**src/rtl/usb_tx_sequencer_if.sv**
```systemverilog
// ---------------------------------------------------------------------------
// usb_tx_sequencer_if : request and serial-bit handshake bundle
// Rev 1.0
// ---------------------------------------------------------------------------
`default_nettype none

interface usb_tx_sequencer_if;
  logic        req_valid;
  logic        req_ready;
  logic [1:0]  req_type;
  logic [3:0]  req_pid;
  logic [6:0]  req_addr;
  logic [3:0]  req_endp;
  logic [63:0] req_data;
  logic        bit_out;
  logic        bit_valid;
  logic        bit_ready;
  logic        bit_last;
  logic        done;
  logic        err;
  logic        busy;

  modport master (
    output req_valid, req_type, req_pid, req_addr, req_endp, req_data, bit_ready,
    input  req_ready, bit_out, bit_valid, bit_last, done, err, busy
  );

  modport slave (
    input  req_valid, req_type, req_pid, req_addr, req_endp, req_data, bit_ready,
    output req_ready, bit_out, bit_valid, bit_last, done, err, busy
  );
endinterface

`default_nettype wire

```
**src/rtl/usb_tx_sequencer.sv**
```systemverilog
// ---------------------------------------------------------------------------
// usb_tx_sequencer : serial SYNC/PID/field/CRC packet emitter with stall handshake
// Rev 1.0
// ---------------------------------------------------------------------------
`default_nettype none

module usb_tx_sequencer (
  input  wire logic          clk,
  input  wire logic          rst_b,
  usb_tx_sequencer_if.slave  bus
);

  typedef enum logic [2:0] {
    S_IDLE  = 3'd0,
    S_SYNC  = 3'd1,
    S_PID   = 3'd2,
    S_FIELD = 3'd3,
    S_CRC   = 3'd4
  } state_t;

  localparam logic [1:0]  TYPE_TOKEN   = 2'b00;
  localparam logic [1:0]  TYPE_HSHAKE  = 2'b10;
  localparam logic [1:0]  TYPE_ILLEGAL = 2'b11;
  localparam logic [4:0]  CRC5_POLY    = 5'h05;
  localparam logic [15:0] CRC16_POLY   = 16'h8005;

  state_t      state_q, state_d;
  logic [6:0]  cnt_q, cnt_d;
  logic [1:0]  type_q, type_d;
  logic [3:0]  pid_q, pid_d;
  logic [6:0]  addr_q, addr_d;
  logic [3:0]  endp_q, endp_d;
  logic [63:0] data_q, data_d;
  logic [4:0]  crc5_q, crc5_d;
  logic [15:0] crc16_q, crc16_d;
  logic        done_q, done_d;
  logic        err_q, err_d;

  logic        w_accept;
  logic        w_xfer;
  logic        w_is_tok;
  logic        w_is_hs;
  logic [6:0]  w_tc;
  logic        w_term;
  logic        w_bit;
  logic        w_last;
  logic [6:0]  w_endp_idx;
  logic [6:0]  w_crc5_idx;
  logic [6:0]  w_crc16_idx;

  assign w_accept    = bus.req_valid && bus.req_ready;
  assign w_xfer      = bus.bit_valid && bus.bit_ready;
  assign w_is_tok    = (type_q == TYPE_TOKEN);
  assign w_is_hs     = (type_q == TYPE_HSHAKE);
  assign w_endp_idx  = cnt_q - 7'd7;
  assign w_crc5_idx  = 7'd4 - cnt_q;
  assign w_crc16_idx = 7'd15 - cnt_q;

  // Terminal count of the current state; the counter never runs past it.
  always_comb begin
    w_tc = 7'd0;
    case (state_q)
      S_SYNC:  w_tc = 7'd8;
      S_PID:   w_tc = 7'd8;
      S_FIELD: w_tc = w_is_tok ? 7'd11 : 7'd64;
      S_CRC:   w_tc = w_is_tok ? 7'd5 : 7'd16;
      default: w_tc = 7'd0;
    endcase
  end

  assign w_term = w_xfer && (cnt_q == w_tc - 7'd1);

  // Output bit is a pure function of registered state, so it holds through stalls.
  always_comb begin
    w_bit  = 1'b0;
    w_last = 1'b0;
    case (state_q)
      S_SYNC: w_bit = (cnt_q == 7'd7);
      S_PID: begin
        w_bit  = cnt_q[2] ? ~pid_q[cnt_q[1:0]] : pid_q[cnt_q[1:0]];
        w_last = w_is_hs && (cnt_q == 7'd7);
      end
      S_FIELD: begin
        if (w_is_tok)
          w_bit = (cnt_q < 7'd7) ? addr_q[cnt_q[2:0]] : endp_q[w_endp_idx[1:0]];
        else
          w_bit = data_q[cnt_q[5:0]];
      end
      S_CRC: begin
        w_bit  = w_is_tok ? ~crc5_q[w_crc5_idx[2:0]] : ~crc16_q[w_crc16_idx[3:0]];
        w_last = (cnt_q == w_tc - 7'd1);
      end
      default: ;
    endcase
  end

  always_comb begin
    state_d = state_q;
    cnt_d   = cnt_q;
    type_d  = type_q;
    pid_d   = pid_q;
    addr_d  = addr_q;
    endp_d  = endp_q;
    data_d  = data_q;
    crc5_d  = crc5_q;
    crc16_d = crc16_q;
    err_d   = 1'b0;
    done_d  = w_xfer && w_last;
    if (w_xfer)
      cnt_d = cnt_q + 7'd1;

    case (state_q)
      S_IDLE: begin
        cnt_d = 7'd0;
        if (w_accept) begin
          if (bus.req_type == TYPE_ILLEGAL) begin
            err_d = 1'b1;
          end else begin
            state_d = S_SYNC;
            type_d  = bus.req_type;
            pid_d   = bus.req_pid;
            addr_d  = bus.req_addr;
            endp_d  = bus.req_endp;
            data_d  = bus.req_data;
          end
        end
      end
      S_SYNC: begin
        if (w_term) begin
          state_d = S_PID;
          cnt_d   = 7'd0;
        end
      end
      S_PID: begin
        if (w_term) begin
          cnt_d = 7'd0;
          if (w_is_hs) begin
            state_d = S_IDLE;
          end else begin
            state_d = S_FIELD;
            crc5_d  = '1;
            crc16_d = '1;
          end
        end
      end
      S_FIELD: begin
        if (w_xfer) begin
          if (w_is_tok)
            crc5_d = {crc5_q[3:0], 1'b0} ^ ((crc5_q[4] ^ w_bit) ? CRC5_POLY : 5'h00);
          else
            crc16_d = {crc16_q[14:0], 1'b0} ^ ((crc16_q[15] ^ w_bit) ? CRC16_POLY : 16'h0000);
        end
        if (w_term) begin
          state_d = S_CRC;
          cnt_d   = 7'd0;
        end
      end
      S_CRC: begin
        if (w_term) begin
          state_d = S_IDLE;
          cnt_d   = 7'd0;
        end
      end
      default: begin
        state_d = S_IDLE;
        cnt_d   = 7'd0;
      end
    endcase
  end

  always_ff @(posedge clk or negedge rst_b) begin
    if (!rst_b) begin
      state_q <= S_IDLE;
      cnt_q   <= 7'd0;
      type_q  <= 2'b00;
      pid_q   <= 4'h0;
      addr_q  <= 7'h00;
      endp_q  <= 4'h0;
      data_q  <= 64'h0;
      crc5_q  <= '1;
      crc16_q <= '1;
      done_q  <= 1'b0;
      err_q   <= 1'b0;
    end else begin
      state_q <= state_d;
      cnt_q   <= cnt_d;
      type_q  <= type_d;
      pid_q   <= pid_d;
      addr_q  <= addr_d;
      endp_q  <= endp_d;
      data_q  <= data_d;
      crc5_q  <= crc5_d;
      crc16_q <= crc16_d;
      done_q  <= done_d;
      err_q   <= err_d;
    end
  end

  assign bus.req_ready = (state_q == S_IDLE);
  assign bus.bit_valid = (state_q != S_IDLE);
  assign bus.busy      = (state_q != S_IDLE);
  assign bus.bit_out   = w_bit;
  assign bus.bit_last  = w_last;
  assign bus.done      = done_q;
  assign bus.err       = err_q;

endmodule

`default_nettype wire
```
**src/flat_wrapper.sv**
```systemverilog
// flat-port wrapper written by rule: the top's interface ports become plain ports
module usb_tx_sequencer_flat 
  (clk, rst_b, bus_req_valid, bus_req_type, bus_req_pid, bus_req_addr, bus_req_endp, bus_req_data, bus_bit_ready, bus_req_ready, bus_bit_out, bus_bit_valid, bus_bit_last, bus_done, bus_err, bus_busy);
  usb_tx_sequencer_if bus_i ();
  input  wire logic clk;
  input  wire logic rst_b;
  input wire logic [$bits(bus_i.req_valid)-1:0] bus_req_valid;
  input wire logic [$bits(bus_i.req_type)-1:0] bus_req_type;
  input wire logic [$bits(bus_i.req_pid)-1:0] bus_req_pid;
  input wire logic [$bits(bus_i.req_addr)-1:0] bus_req_addr;
  input wire logic [$bits(bus_i.req_endp)-1:0] bus_req_endp;
  input wire logic [$bits(bus_i.req_data)-1:0] bus_req_data;
  input wire logic [$bits(bus_i.bit_ready)-1:0] bus_bit_ready;
  output wire logic [$bits(bus_i.req_ready)-1:0] bus_req_ready;
  output wire logic [$bits(bus_i.bit_out)-1:0] bus_bit_out;
  output wire logic [$bits(bus_i.bit_valid)-1:0] bus_bit_valid;
  output wire logic [$bits(bus_i.bit_last)-1:0] bus_bit_last;
  output wire logic [$bits(bus_i.done)-1:0] bus_done;
  output wire logic [$bits(bus_i.err)-1:0] bus_err;
  output wire logic [$bits(bus_i.busy)-1:0] bus_busy;
  assign bus_i.req_valid = bus_req_valid;
  assign bus_i.req_type = bus_req_type;
  assign bus_i.req_pid = bus_req_pid;
  assign bus_i.req_addr = bus_req_addr;
  assign bus_i.req_endp = bus_req_endp;
  assign bus_i.req_data = bus_req_data;
  assign bus_i.bit_ready = bus_bit_ready;
  assign bus_req_ready = bus_i.req_ready;
  assign bus_bit_out = bus_i.bit_out;
  assign bus_bit_valid = bus_i.bit_valid;
  assign bus_bit_last = bus_i.bit_last;
  assign bus_done = bus_i.done;
  assign bus_err = bus_i.err;
  assign bus_busy = bus_i.busy;
  usb_tx_sequencer u_core (.clk(clk), .rst_b(rst_b), .bus(bus_i));
endmodule
```
**config.mk**
```make
export PLATFORM = asap7
export DESIGN_NAME = usb_tx_sequencer_flat
export DESIGN_NICKNAME = d
export VERILOG_FILES = /design/src/rtl/usb_tx_sequencer_if.sv /design/src/rtl/usb_tx_sequencer.sv /design/src/flat_wrapper.sv
export SDC_FILE = /design/constraint.sdc
export NUM_CORES = 1
export LEC_CHECK = 0
export BUFFER_PORTS_ARGS = -buffer_cell BUFx2_ASAP7_75t_R
export CAP_MARGIN = 0
export CELL_PAD_IN_SITES_DETAIL_PLACEMENT = 1
export CELL_PAD_IN_SITES_GLOBAL_PLACEMENT = 2
export CORE_UTILIZATION = 40
export CORNER = TC
export DETAILED_ROUTE_END_ITERATION = 12
export PLACE_DENSITY_LB_ADDON = 0.1
export SYNTH_ARGS = -nofsm -noshare
export SYNTH_HDL_FRONTEND = slang
export SYNTH_SLANG_ARGS = --single-unit
```
**constraint.sdc**
```tcl
# times in ps, capacitances in fF
create_clock -name clk -period 410 [get_ports clk]
set_input_delay 20.5 -clock clk [delete_from_list [all_inputs] [get_ports clk]]
set_output_delay 20.5 -clock clk [all_outputs]
set_load 10 [all_outputs]
```
== Yosys cells after proc, flatten, opt, wreduce, memory -nomap -nowiden ==
Index checks and enable logic that the tools add are counted.

* Register bits: 114
* Input port bits: 85
* Output and inout bits: 7

* $add $sub $neg: 5
* Order comparisons: 7
* Equality and inequality tests: 19
* Muxes and demuxes: 47
* Bitwise logic cells: 8
* Reduce and logical (&&, ||, !) cells: 15

{| class="wikitable"
|+ Operator list
! operator !! number
|-
| $mux W16 || 5
|-
| $pmux W16 S2 || 1
|-
| $mux W7 || 4
|-
| $mux W5 || 5
|-
| $mux W3 || 7
|-
| $pmux W7 S3 || 1
|-
| $xor A16 B16 Y16 || 1
|-
| $pmux W3 S5 || 1
|-
| $mux W1 || 13
|-
| $ne A2 B1 Y1 const B || 6
|-
| $pmux W5 S2 || 1
|-
| $reduce_and A5 Y1 || 2
|-
| $lt A3 B4 Y1 const B || 2
|-
| $ne A2 B2 Y1 const B || 4
|-
| $add A7 B1 Y7 const B || 1
|-
| $eq A7 B3 Y1 const B || 1
|-
| $eq A7 B7 Y1 || 1
|-
| $lt A6 B7 Y1 const B || 1
|-
| $lt A7 B3 Y1 const B || 1
|-
| $sub A7 B1 Y7 const B || 1
|-
| $bmux W1 S3 || 2
|-
| $bmux W1 S6 || 1
|-
| $eq A3 B2 Y1 const B || 2
|-
| $lt A2 B3 Y1 const B || 2
|-
| 25 further kinds || 35
|}

== Logic depth before layout (Yosys ltp) ==
Gate-level depths: netlist (run 1).

* Depth in word-level cells: 12
* Depth in mapped cells: 10
* Depth with buffers taken out: 8

== Worst setup path before layout (run 1) ==
OpenSTA, ideal clock, no wires.

* Kind: flip-flop to flip-flop
* Start point: register u_core.state_q[2]
* End point: register u_core.state_q[1]
* Library setup time: 24.4 ps
* Arrival time: 356.3 ps
* Data required time: 385.6 ps
* Path slack: 29.2 ps
* Stages on the path, launching flop included: 10
* Buffers on the path: 1
* Period minus slack after synthesis: 380.8 ps
* Cell sequence: DFFASRHQNx1 -> AND3x1 -> BUFx3 -> INVx2 -> AND4x1 -> AO21x1 -> AND5x2 -> NOR2x2 -> OR4x1 -> OAI21x1

{| class="wikitable"
|+ RTL lines
! item !! line !! RTL
|-
| start: declaration || usb_tx_sequencer.sv:27 || <nowiki>state_t state_q, state_d;</nowiki>
|-
| start signal: assignment || usb_tx_sequencer.sv:185 || <nowiki>state_q <= state_d;</nowiki>
|-
| $logic_not A3 Y1 * || usb_tx_sequencer.sv:199 || <nowiki>assign bus.req_ready = (state_q == S_IDLE);</nowiki>
|-
| net bus_req_ready || flat_wrapper.sv:14 || <nowiki>output wire logic [$bits(bus_i.req_ready)-1:0] bus_req_ready;</nowiki>
|-
| $logic_and A1 B1 Y1 || usb_tx_sequencer.sv:51 || <nowiki>assign w_accept = bus.req_valid && bus.req_ready;</nowiki>
|-
| $ne A2 B2 Y1 (no source line) || n/a ||
|-
| $reduce_and A6 Y1 (no source line) || n/a ||
|}

The timed path passes the listed nets; every way through them passes the cells marked *.
A chain may end at the register's enable or synchronous reset.

== Worst setup path after layout (run 1) ==
* Start point: register u_core.cnt_q[1]
* End point: output bus_bit_out

* Cells in the longest elaborated chain, start to end: 6

{| class="wikitable"
|+ RTL lines
! item !! line !! RTL
|-
| start: declaration || usb_tx_sequencer.sv:28 || <nowiki>logic [6:0] cnt_q, cnt_d;</nowiki>
|-
| start signal: assignment || usb_tx_sequencer.sv:186 || <nowiki>cnt_q <= cnt_d;</nowiki>
|-
| $sub A4 B4 Y4 (tied with other cells) || usb_tx_sequencer.sv:57 || <nowiki>assign w_crc16_idx = 7'd15 - cnt_q;</nowiki>
|-
| $bmux W1 S4 (tied with other cells) || usb_tx_sequencer.sv:90 || <nowiki>w_bit = w_is_tok ? ~crc5_q[w_crc5_idx[2:0]] : ~crc16_q[w_crc16_idx[3:0]];</nowiki>
|-
| $mux W1, on equally long branches || usb_tx_sequencer.sv:90, usb_tx_sequencer.sv:85 ||
|-
| $not A1 Y1 / $mux W1 (equally long branches) || usb_tx_sequencer.sv:90, usb_tx_sequencer.sv:85 ||
|-
| $mux W1, on equally long branches || usb_tx_sequencer.sv:90, usb_tx_sequencer.sv:84 ||
|-
| $pmux W1 S4 * || usb_tx_sequencer.sv:77 || <nowiki>case (state_q)</nowiki>
|-
| end: declaration || flat_wrapper.sv:15 || <nowiki>output wire logic [$bits(bus_i.bit_out)-1:0] bus_bit_out;</nowiki>
|}

Mark *: on every way between the ends. The rest lies on a longest branch, timed or not. The select of a mux whose other input is x is not followed.

==> out/metrics.yaml, run 1 <==
status: "complete, but fails checks"
violations: "negative setup slack"
worstSetupPathType: "flop to primary output"
vias_per_cell: 6.70
hold_violations: 0
pin_count: 92
drc: 0
ant_nets: 0
top_usage_layer: "M2"
cts_inserted_buffers: 17
core_area_um2: 239
firstDrtPassIters: 4
grt_use_m3_pct: 23.2
layout_setup_ws_ps: -19.4
stdcell_count: 1244
worst_setup_path_end_kind: "primary output"
yosys-top-cells-area: "DFFASRHQNx1, AO21x1, NOR2x1"
ctsHtreeMaxLevel: 4
die_w_um: 17.6
fin_total_pwr_w: 0.00202
grt_max_degree: 59
areaGrowthSynthToFinish_pct: 39.5
cp_slowest_stage_delay_ps: 72
holdWs_ps: 3.25
post-place-cells: 980
cts-root-buf: "BUFx4"
wl_per_cell_um: 2.21
max_cap_violations: 0
clk_pin_slew_ps: 16
worstPathMaxFanout: 6
diodes: 0
ys_types: 46
fill_cells: 1761
grt_pass1_vias: 8152
hpwlAfterDp_mm: 1.75
ys_seq_area_share_pct: 44.4
skew_ps: 7.09
grt_use_m2_pct: 24.9
rsz0062_at_grt: "yes"
clk_latency_ps: 86
grt_remaining_overflow: 0
slowest_stage: "DFFASRHQNx1"
setup_violations: 1
ir_drop_v: 0.00534
path_cells: "BUFx6f -> BUFx3 -> OR2x6 -> OAI21x1 -> OA33x2 -> AO221x1 -> AND4x2 -> AO211x2 -> BUFx6f"
drt-total-wl_mm: 2.74
cts_num_sinks: 114
worst-endpoint-arrival_ps: 409
initial_core_util_pct: 40.7
maxSlewViolCount: 0
hold_class: "primary input to asynchronous set/reset pin"
cp.required_ps: 390
gp_congestion: 0.597
grt_use_total_pct: 10.9
tightest_slew_ps: 186
syn_inst: 676
vias: 8331
syn-cell-area_um2: 97.4
synth_top_area_share_pct: 44.4
multi_input_area_um2: 47.5
synth_area_leader_cell: "DFFASRHQNx1"
finalCritPeriodShare_pct: 105
m4_usage_pct: 2.25
min_period_ps: 429
crit_top_cell: "BUFx6f"
synthFlopType: "DFFASRHQNx1"
max_clock_freq_mhz: 2330
power_density_nw_per_um2: 14800
ys_async_sr_fraction_pct: 100
die_y_um: 17.6
drt_iter0_drc: 210
row_count: 57
regArea_um2: 43.2
yosys_register_bits: 114
maxSlewHeadroom_pct: 41.8
critPathLaunchType: "flop"
yosys_warnings: 1
utilization_pct: 56.8
synth.avg_cell_area_um2: 0.144
final_nets: 1202
grt_pass1_wl_mm: 4.24
portBuffers: 91
dieArea_um2: 310
p_leak_nw: 106
cts_tree: "built"
cts_buffer_depth: 2
post_route_cells_drive_above_1_share_pct: 46.9
==> critical path: cells and delay by family (launching register included) <==
kind	cells	cell delay, ps
AND/OR/NAND/NOR	2	69
AO/OA/AOI/OAI	4	106
flip-flops	1	72
buffers and inverters	3	76
==> where the power goes <==
group          internal, W  switching (W)
Sequential        0.000503       0.000106
Clock             0.000212       0.000177
Combinational     0.000522       0.000496
Total              0.00124       0.000778
==> path summary, 6_finish.rpt <==
kind / from / to / slack [ps] / cells after the start
setup / recovery: u_core.cnt_q[1]$_DFFE_PN0P_ / bus_bit_out / -19 / 9
hold / removal: rst_b / u_core.crc16_q[10]$_DFFE_PN1P_ / 3 / 4
setup reg to reg: u_core.cnt_q[1]$_DFFE_PN0P_ / u_core.crc16_q[15]$_DFFE_PN1P_ / 31 / 11
hold reg to reg: u_core.crc16_q[13]$_DFFE_PN1P_ / u_core.crc16_q[14]$_DFFE_PN1P_ / 62 / 1
max in group asynchronous: rst_b / u_core.state_q[0]$_DFFE_PN0P_ / 269 / 5
min in group clk: bus_req_data[22] / u_core.data_q[22]$_DFFE_PN0P_ / 5 / 5
==> final cells by class <==
| class | count | share of cell area, % |
|---|---|---|
| inverters | 61 | 2.00 |
| flip-flops and latches | 114 | 31.8 |
| repair buffers | 356 | 20.7 |
| well taps | 114 | 2.45 |
| multi-input cells | 453 | 34.9 |
| clock buffers | 19 | 2.78 |
| clock inverters | 13 | 1.66 |
| tie cells | 114 | 3.67 |
==> synth_stat cells, drive strengths merged (2+ instances only) <==
library cell,instances
AND2,59
AND3,31
AND4,12
AO21,100
AO211,3
AO221,8
AO222,3
AO31,5
AOI21,2
AOI22,20
AOI221,4
BUF,48
DFFASRHQN,114
INV,61
NAND2,39
NOR2,60
OA21,12
OA211,22
OA22,3
OA222,3
OA31,3
OA33,2
OAI21,12
OR2,8
OR3,14
OR4,11
OR5,2
XNOR2,7
==> layout by cell type, fill, tap and decap left out, drive strengths merged <==
cell	count
AND2	59
AND3	31
AND4	12
AND5	1
AO21	100
AO211	3
AO221	8
AO222	3
AO31	5
AO32	1
AO33	1
AOI21	2
AOI211	1
AOI22	20
AOI221	4
BUF	375
CKINVDC	4
DFFASRHQN	114
INV	70
NAND2	39
NOR2	60
NOR3	1
OA21	12
OA211	22
OA22	3
OA222	3
OA31	3
OA33	2
OAI21	12
OAI22	1
OR2	9
OR3	14
OR4	11
OR5	2
TIEHI	114
XNOR2	7
XOR2	1
==> layer usage <==
metal / wire, µm / part of all wire, %
M2: 1080 / 40
M3: 1420 / 52
M4: 173 / 6.3
M5: 67 / 2.4
M6: 0 / 0
M7: 0 / 0
==> metrics by stage <==
step | area (µm²) | worst slack (ps) | TNS [ps]
after global placement | 112 | 37.4 | 0
final | 136 | -19.4 | -19.4
after detailed placement | 112 | 33.0 | 0
after CTS | 135 | -17.7 | -17.7
after global routing | 136 | -32.1 | -39.1
after floorplan | 102 | 29.2 | 0
==> registers in the layout (all words and copies together), names as in the netlist <==
| register | flops |
|---|---|
| u_core.cnt_q | 7 |
| u_core.bus.err | 1 |
| u_core.type_q | 2 |
| u_core.endp_q | 4 |
| u_core.addr_q | 7 |
| u_core.crc5_q | 5 |
| u_core.bus.done | 1 |
| u_core.crc16_q | 16 |
| u_core.pid_q | 4 |
| u_core.data_q | 64 |
| u_core.state_q | 3 |
==> repair_timing <==
action | in CTS | in global routing
setup endpoints to repair | 2 | 2
pin swaps | 3 | 3
setup buffers | 10 | 3
hold endpoints to repair | 119 | 5
hold buffers | 206 | 9
cloned | 3 | 1
gates resized for setup | 22 | 4
==> cells by family after synthesis <==
group	share of synthesized area [%]
other cells	0.0449
buf+inv	7.23
compound gates	24.6
xor+xnor	1.33
flops	44.4
simple gates	22.4
Power figures use the tool's default switching activity.
==> run 2: changes to the inputs <==
BUFFER_PORTS_ARGS = -buffer_cell BUFx4_ASAP7_75t_R   (was -buffer_cell BUFx2_ASAP7_75t_R)
clock period = 480 ps   (was 410 ps; I/O delays follow)
==> run 2 against run 1 <==
  * The run now ends clean
  * Sequential cell count unchanged
  * Largest cell class unchanged
  * Hold slack better by 0.44 ps
  * Via count down 2.0%
  * Wire length up 0.15%
  * Utilization down 0.57 points
  * Highest routed layer unchanged
==> out/metrics.yaml, run 2 (same netlist as run 1, synthesis figures left out) <==
hold_violations: 0
power_density_nw_per_um2: 12200
die_y_um: 17.6
maxSlewViolCount: 0
grt_remaining_overflow: 0
worst-endpoint-arrival_ps: 453
p_int_w: 0.000994
finalCritPeriodShare_pct: 99.4
worst_setup_path_end_kind: "primary output"
cp_slowest_stage_delay_ps: 63
dieArea_um2: 310
grt_pass1_vias: 7963
largest_register_ffs: 64
utilization_pct: 56.2
drt_iter0_drc: 227
reg_top3: "u_core.data_q x64, u_core.crc16_q x16"
layout_commonest_cell: "BUFx2"
reg2regPathDepth: 7
cp.required_ps: 456
worstPathMaxFanout: 28
setup_violations: 0
post_route_cells_drive_above_1_share_pct: 45.0
worstSetupPathType: "flop to primary output"
critPathTopFamily: "compound AO/OA/AOI/OAI gates"
cts-root-buf: "BUFx4"
min_period_ps: 477
critPathLaunchType: "flop"
combPwrFrac_pct: 48.3
reg2reg_to: "u_core.crc16_q[5]$_DFFE_PN1P_"
reg2reg_from: "u_core.state_q[0]$_DFFE_PN0P_"
ant_nets: 0
drt-total-wl_mm: 2.75
switching_share_pct: 39.2
vias_per_cell: 6.76
drc: 0
post-place-cells: 963
tightest_slew_ps: 189
diodes: 0
vias: 8168
p_leak_nw: 103
ir_drop_v: 0.00479
max_clock_freq_mhz: 2100
clk_pin_slew_ps: 15
hpwlAfterDp_mm: 1.69
max_cap_violations: 0
hold_class: "primary input to flop"
skew_ps: 7.81
gp_congestion: 0.583
p_seq_share_pct: 32.0
ctsHtreeMaxLevel: 4
core_area_um2: 239
grt_pass1_wl_mm: 4.08
cts_num_sinks: 114
row_count: 57
top_register: "u_core.data_q"
grt_max_degree: 78
ff2ff_setup_slack_ps: 54
initial_core_util_pct: 40.7
firstDrtPassIters: 4
hold_path_depth: 4
pin_count: 92
min_from: "bus_req_data[7]"
areaGrowthSynthToFinish_pct: 38.1
stdcell_count: 1208
crit_top_cell: "AO221x1"
grt_use_total_pct: 10.5
die_w_um: 17.6
cts_inserted_buffers: 17
cts_tree: "built"
clkPwrFrac_pct: 19.7
maxSlewHeadroom_pct: 40.8
status: "complete, no violations"
cts_buffer_depth: 2
clk_latency_ps: 87
final_nets: 1166
portBuffers: 91
slowest_stage: "DFFASRHQNx1"
path_buf_inv: 2
path_cells: "BUFx5 -> NOR2x1 -> OA211x2 -> AO221x1 -> AO221x1 -> AND4x2 -> AO211x2 -> BUFx4"
p_switching_w: 0.000642
hold_path_end: "u_core.data_q[7]$_DFFE_PN0P_"
wl_per_cell_um: 2.27
layout_common_cells: "BUFx2, DFFASRHQNx1, TIEHIx1"
==> run 2: area by class of cell <==
type / count / area [µm²]
timing repair buffer: 321 / 26.9
sequential: 114 / 43.2
tap: 114 / 3.32
clock buffer: 19 / 3.65
clock inverter: 13 / 2.46
fill: 1720 / 105
tie: 114 / 4.99
inverter: 61 / 2.71
multi-input combinational: 452 / 47.3
==> run 2: power groups by stage <==
stage	Sequential [W]	Combinational, W	Clock (W)
floorplan	0.000509	0.000620	0
global placement	0.000527	0.000685	0
detailed placement	0.000529	0.000692	0
CTS	0.000524	0.000759	0.000324
global route	0.000531	0.000824	0.000334
finish	0.000524	0.000790	0.000322
==> run 2: stage by stage <==
stage / total power, W / cell area, µm² / TNS [ps] / setup WS (ps) / hold slack [ps]
floorplan: 0.00113 / 102 / 0 / 99.2 / -2.67
global placement: 0.00121 / 112 / 0 / 73.5 / 53.0
detailed placement: 0.00122 / 112 / 0 / 68.6 / 54.3
CTS: 0.00161 / 132 / 0 / 0.612 / 0.0457
global route: 0.00169 / 135 / -4.19 / -4.19 / 0.0420
finish: 0.00164 / 135 / 0 / 3.08 / 3.69
==> run 2: routing by layer <==
layer / wire length [µm] / GRT usage, % / vias to the layer above
M3: 1460 / 22.7 / 429
M1: - / - / 3041
M6: 0 / 0 / 0
M5: 81 / 2.91 / 0
M2: 1030 / 22.9 / 4616
M4: 184 / 2.45 / 82
M7: 0 / 0 / -
==> run 2: timing repair <==
action	4_1_cts	5_1_grt
setup buffers	0	2
setup endpoints to repair	1	1
hold endpoints to repair	121	18
cloned	0	2
hold buffers	191	18
gates resized for setup	2	17
==> run 2: worst max-delay path by stage <==
stage | cells past startpoint | slack (ps) | start | end
2_1_floorplan | 9 | 99 | u_core.state_q[2]$_DFFE_PN0P_ | u_core.state_q[1]$_DFFE_PN0P_
3_3_place_gp | 8 | 73 | u_core.cnt_q[0]$_DFFE_PN0P_ | u_core.crc16_q[6]$_DFFE_PN1P_
3_5_place_dp | 7 | 69 | u_core.state_q[1]$_DFFE_PN0P_ | u_core.crc16_q[10]$_DFFE_PN1P_
4_1_cts | 8 | 0.6 | u_core.cnt_q[1]$_DFFE_PN0P_ | bus_bit_out
5_1_grt | 8 | -4 | u_core.cnt_q[0]$_DFFE_PN0P_ | bus_bit_out
6_report | 8 | 3 | u_core.cnt_q[0]$_DFFE_PN0P_ | bus_bit_out
==> run 2: worst min-delay path: stages <==
cell,delay (ps)
BUFx2,15
BUFx4,24
AND2x2,20
AO21x1,18
==> run 3: changes to the inputs <==
CELL_PAD_IN_SITES_DETAIL_PLACEMENT = not set   (was 1)
CELL_PAD_IN_SITES_GLOBAL_PLACEMENT = not set   (was 2)
CORE_UTILIZATION = 43   (was 40)
PLACE_DENSITY_LB_ADDON = not set   (was 0.1)
==> run 3 against run 2 <==
  * The flow now finishes with violations (negative hold slack)
  * Final cell count down 1.5%
  * Critical path depth unchanged
  * Global-route usage decreased by 0.74 points
  * First-iteration DRC count rose by 13%
  * Critical endpoint unchanged
  * Via count fell by 3.6%
  * Setup slack better by 12 ps
==> out/metrics.yaml, run 3 (same netlist as run 1, synthesis figures left out) <==
status: "complete, but fails checks"
violations: "negative hold slack"
initial_core_util_pct: 43.7
reg_top3: "u_core.data_q x64, u_core.crc16_q x16"
core_area_um2: 223
drc: 0
final_cell_area_um2: 133
cts_num_sinks: 114
row_count: 55
firstDrtPassIters: 4
skew_ps: 6.39
setup_violations: 0
cts-root-buf: "BUFx4"
ctsHtreeMaxLevel: 4
worst_setup_path_end_kind: "primary output"
tns_ps: 0
hpwlAfterDp_mm: 1.53
clkPwrFrac_pct: 19.8
areaGrowthSynthToFinish_pct: 36.1
max_cap_violations: 0
cp.required_ps: 456
clk_latency_ps: 85
ant_nets: 0
reg2reg_from: "u_core.state_q[0]$_DFFE_PN0P_"
largest_register_ffs: 64
path_cells: "BUFx4f -> NOR2x1 -> OA211x2 -> AO221x1 -> AO221x1 -> AND4x2 -> AO211x2 -> BUFx4"
startpoint: "u_core.cnt_q[0]$_DFFE_PN0P_"
fin_total_pwr_w: 0.00158
reg2regPathDepth: 7
portBuffers: 91
grt_pass1_vias: 7739
gp_congestion: 0.632
post_route_cells_drive_above_1_share_pct: 44.2
worst-endpoint-arrival_ps: 441
dieArea_um2: 291
min_period_ps: 465
layout_commonest_cell: "BUFx2"
maxSlewHeadroom_pct: 5.04
grt_max_degree: 92
combPwrFrac_pct: 47.3
layout_common_cells: "BUFx2, DFFASRHQNx1, TIEHIx1"
power_density_nw_per_um2: 12000
drt_iter0_drc: 257
vias_per_cell: 6.62
grt_remaining_overflow: 0
holdWs_ps: -4.13
worstPathMaxFanout: 28
cp_slowest_stage_delay_ps: 64
grt_pass1_wl_mm: 3.64
grt_use_total_pct: 9.74
max_clock_freq_mhz: 2150
reg2reg_to: "u_core.data_q[27]$_DFFE_PN0P_"
die_y_um: 17.1
place_ws_ps: 74.3
cts_tree: "built"
clk_pin_slew_ps: 15
hold_class: "primary input to asynchronous set/reset pin"
ir_drop_v: 0.00394
p_int_w: 0.000976
diodes: 0
tightest_slew_ps: 304
worstSetupEndpoint: "bus_bit_out"
pin_count: 92
maxSlewViolCount: 0
wl_per_cell_um: 1.95
final_nets: 1152
cts_setup_buffers: 0
worstSetupPathType: "flop to primary output"
critPathLaunchType: "flop"
vias: 7878
top_register: "u_core.data_q"
ff2ff_setup_slack_ps: 48
p_leak_nw: 101
dpl_cell_area_um2: 112
slowest_stage: "DFFASRHQNx1"
p_seq_share_pct: 32.9
crit_top_cell: "AO221x1"
cts_inserted_buffers: 17
hold_violations: 12
layout_setup_ws_ps: 15.2
drt-total-wl_mm: 2.32
finalCritPeriodShare_pct: 96.8
die_w_um: 17.1
cts_buffer_depth: 2
p_switching_w: 0.000608
switching_share_pct: 38.4
run 3: changes by cell type in the layout (fill, tap and decap cells not counted), sizes merged:
cell and change:
INV +3, BUF -14, CKINVDC -3
run 3: worst max-delay path: cells and delay by family, from the launching register on:
kind	cells	cell delay, ps
buf+inv	2	83
flops	1	64
simple gates	2	59
compound gates	4	144
run 3: metrics by stage:
step,std cells,utilization [%]
2_1_floorplan,789,-
3_3_place_gp,956,50.3
3_5_place_dp,956,50.3
4_1_cts,1147,58.0
5_1_grt,1190,59.5
6_report,1190,59.5
run 3: power groups by stage:
stage               sequential (W)  combinational (W)  clock (W)
finish                    0.000521           0.000749   0.000314
global route              0.000528           0.000783   0.000326
CTS                       0.000521           0.000737   0.000316
detailed placement        0.000527           0.000689          0
global placement          0.000526           0.000683          0
floorplan                 0.000509           0.000620          0
run 3: layout make-up:
type	instances	area (µm²)
multi-input combinational	452	47.3
clock buffer	19	3.75
timing repair buffer	307	25.8
clock inverter	13	1.63
inverter	61	2.70
tie	114	4.99
sequential	114	43.2
tap	110	3.21
fill	1157	90.4
run 3: worst min-delay path by stage:
stage / to / cells past startpoint
final: u_core.bus.done$_DFF_PN0_ / 2
after global routing: u_core.bus.done$_DFF_PN0_ / 2
after CTS: u_core.data_q[29]$_DFFE_PN0P_ / 4
after detailed placement: u_core.bus.err$_DFF_PN0_ / 2
after global placement: u_core.bus.done$_DFF_PN0_ / 2
after floorplan: u_core.crc16_q[0]$_DFFE_PN1P_ / 0
run 3: metal layers:
layer,wire [µm],GRT usage [%]
M7,0,0
M6,0,0
M5,81,2.71
M4,179,2.81
M3,1190,20.4
M2,872,21.6
run 3: timing repair:
item | in CTS | in global routing
setup endpoints to repair | 0 | 1
gates resized for setup | 0 | 5
endpoints found under the hold margin | 113 | 43
hold buffers | 159 | 43
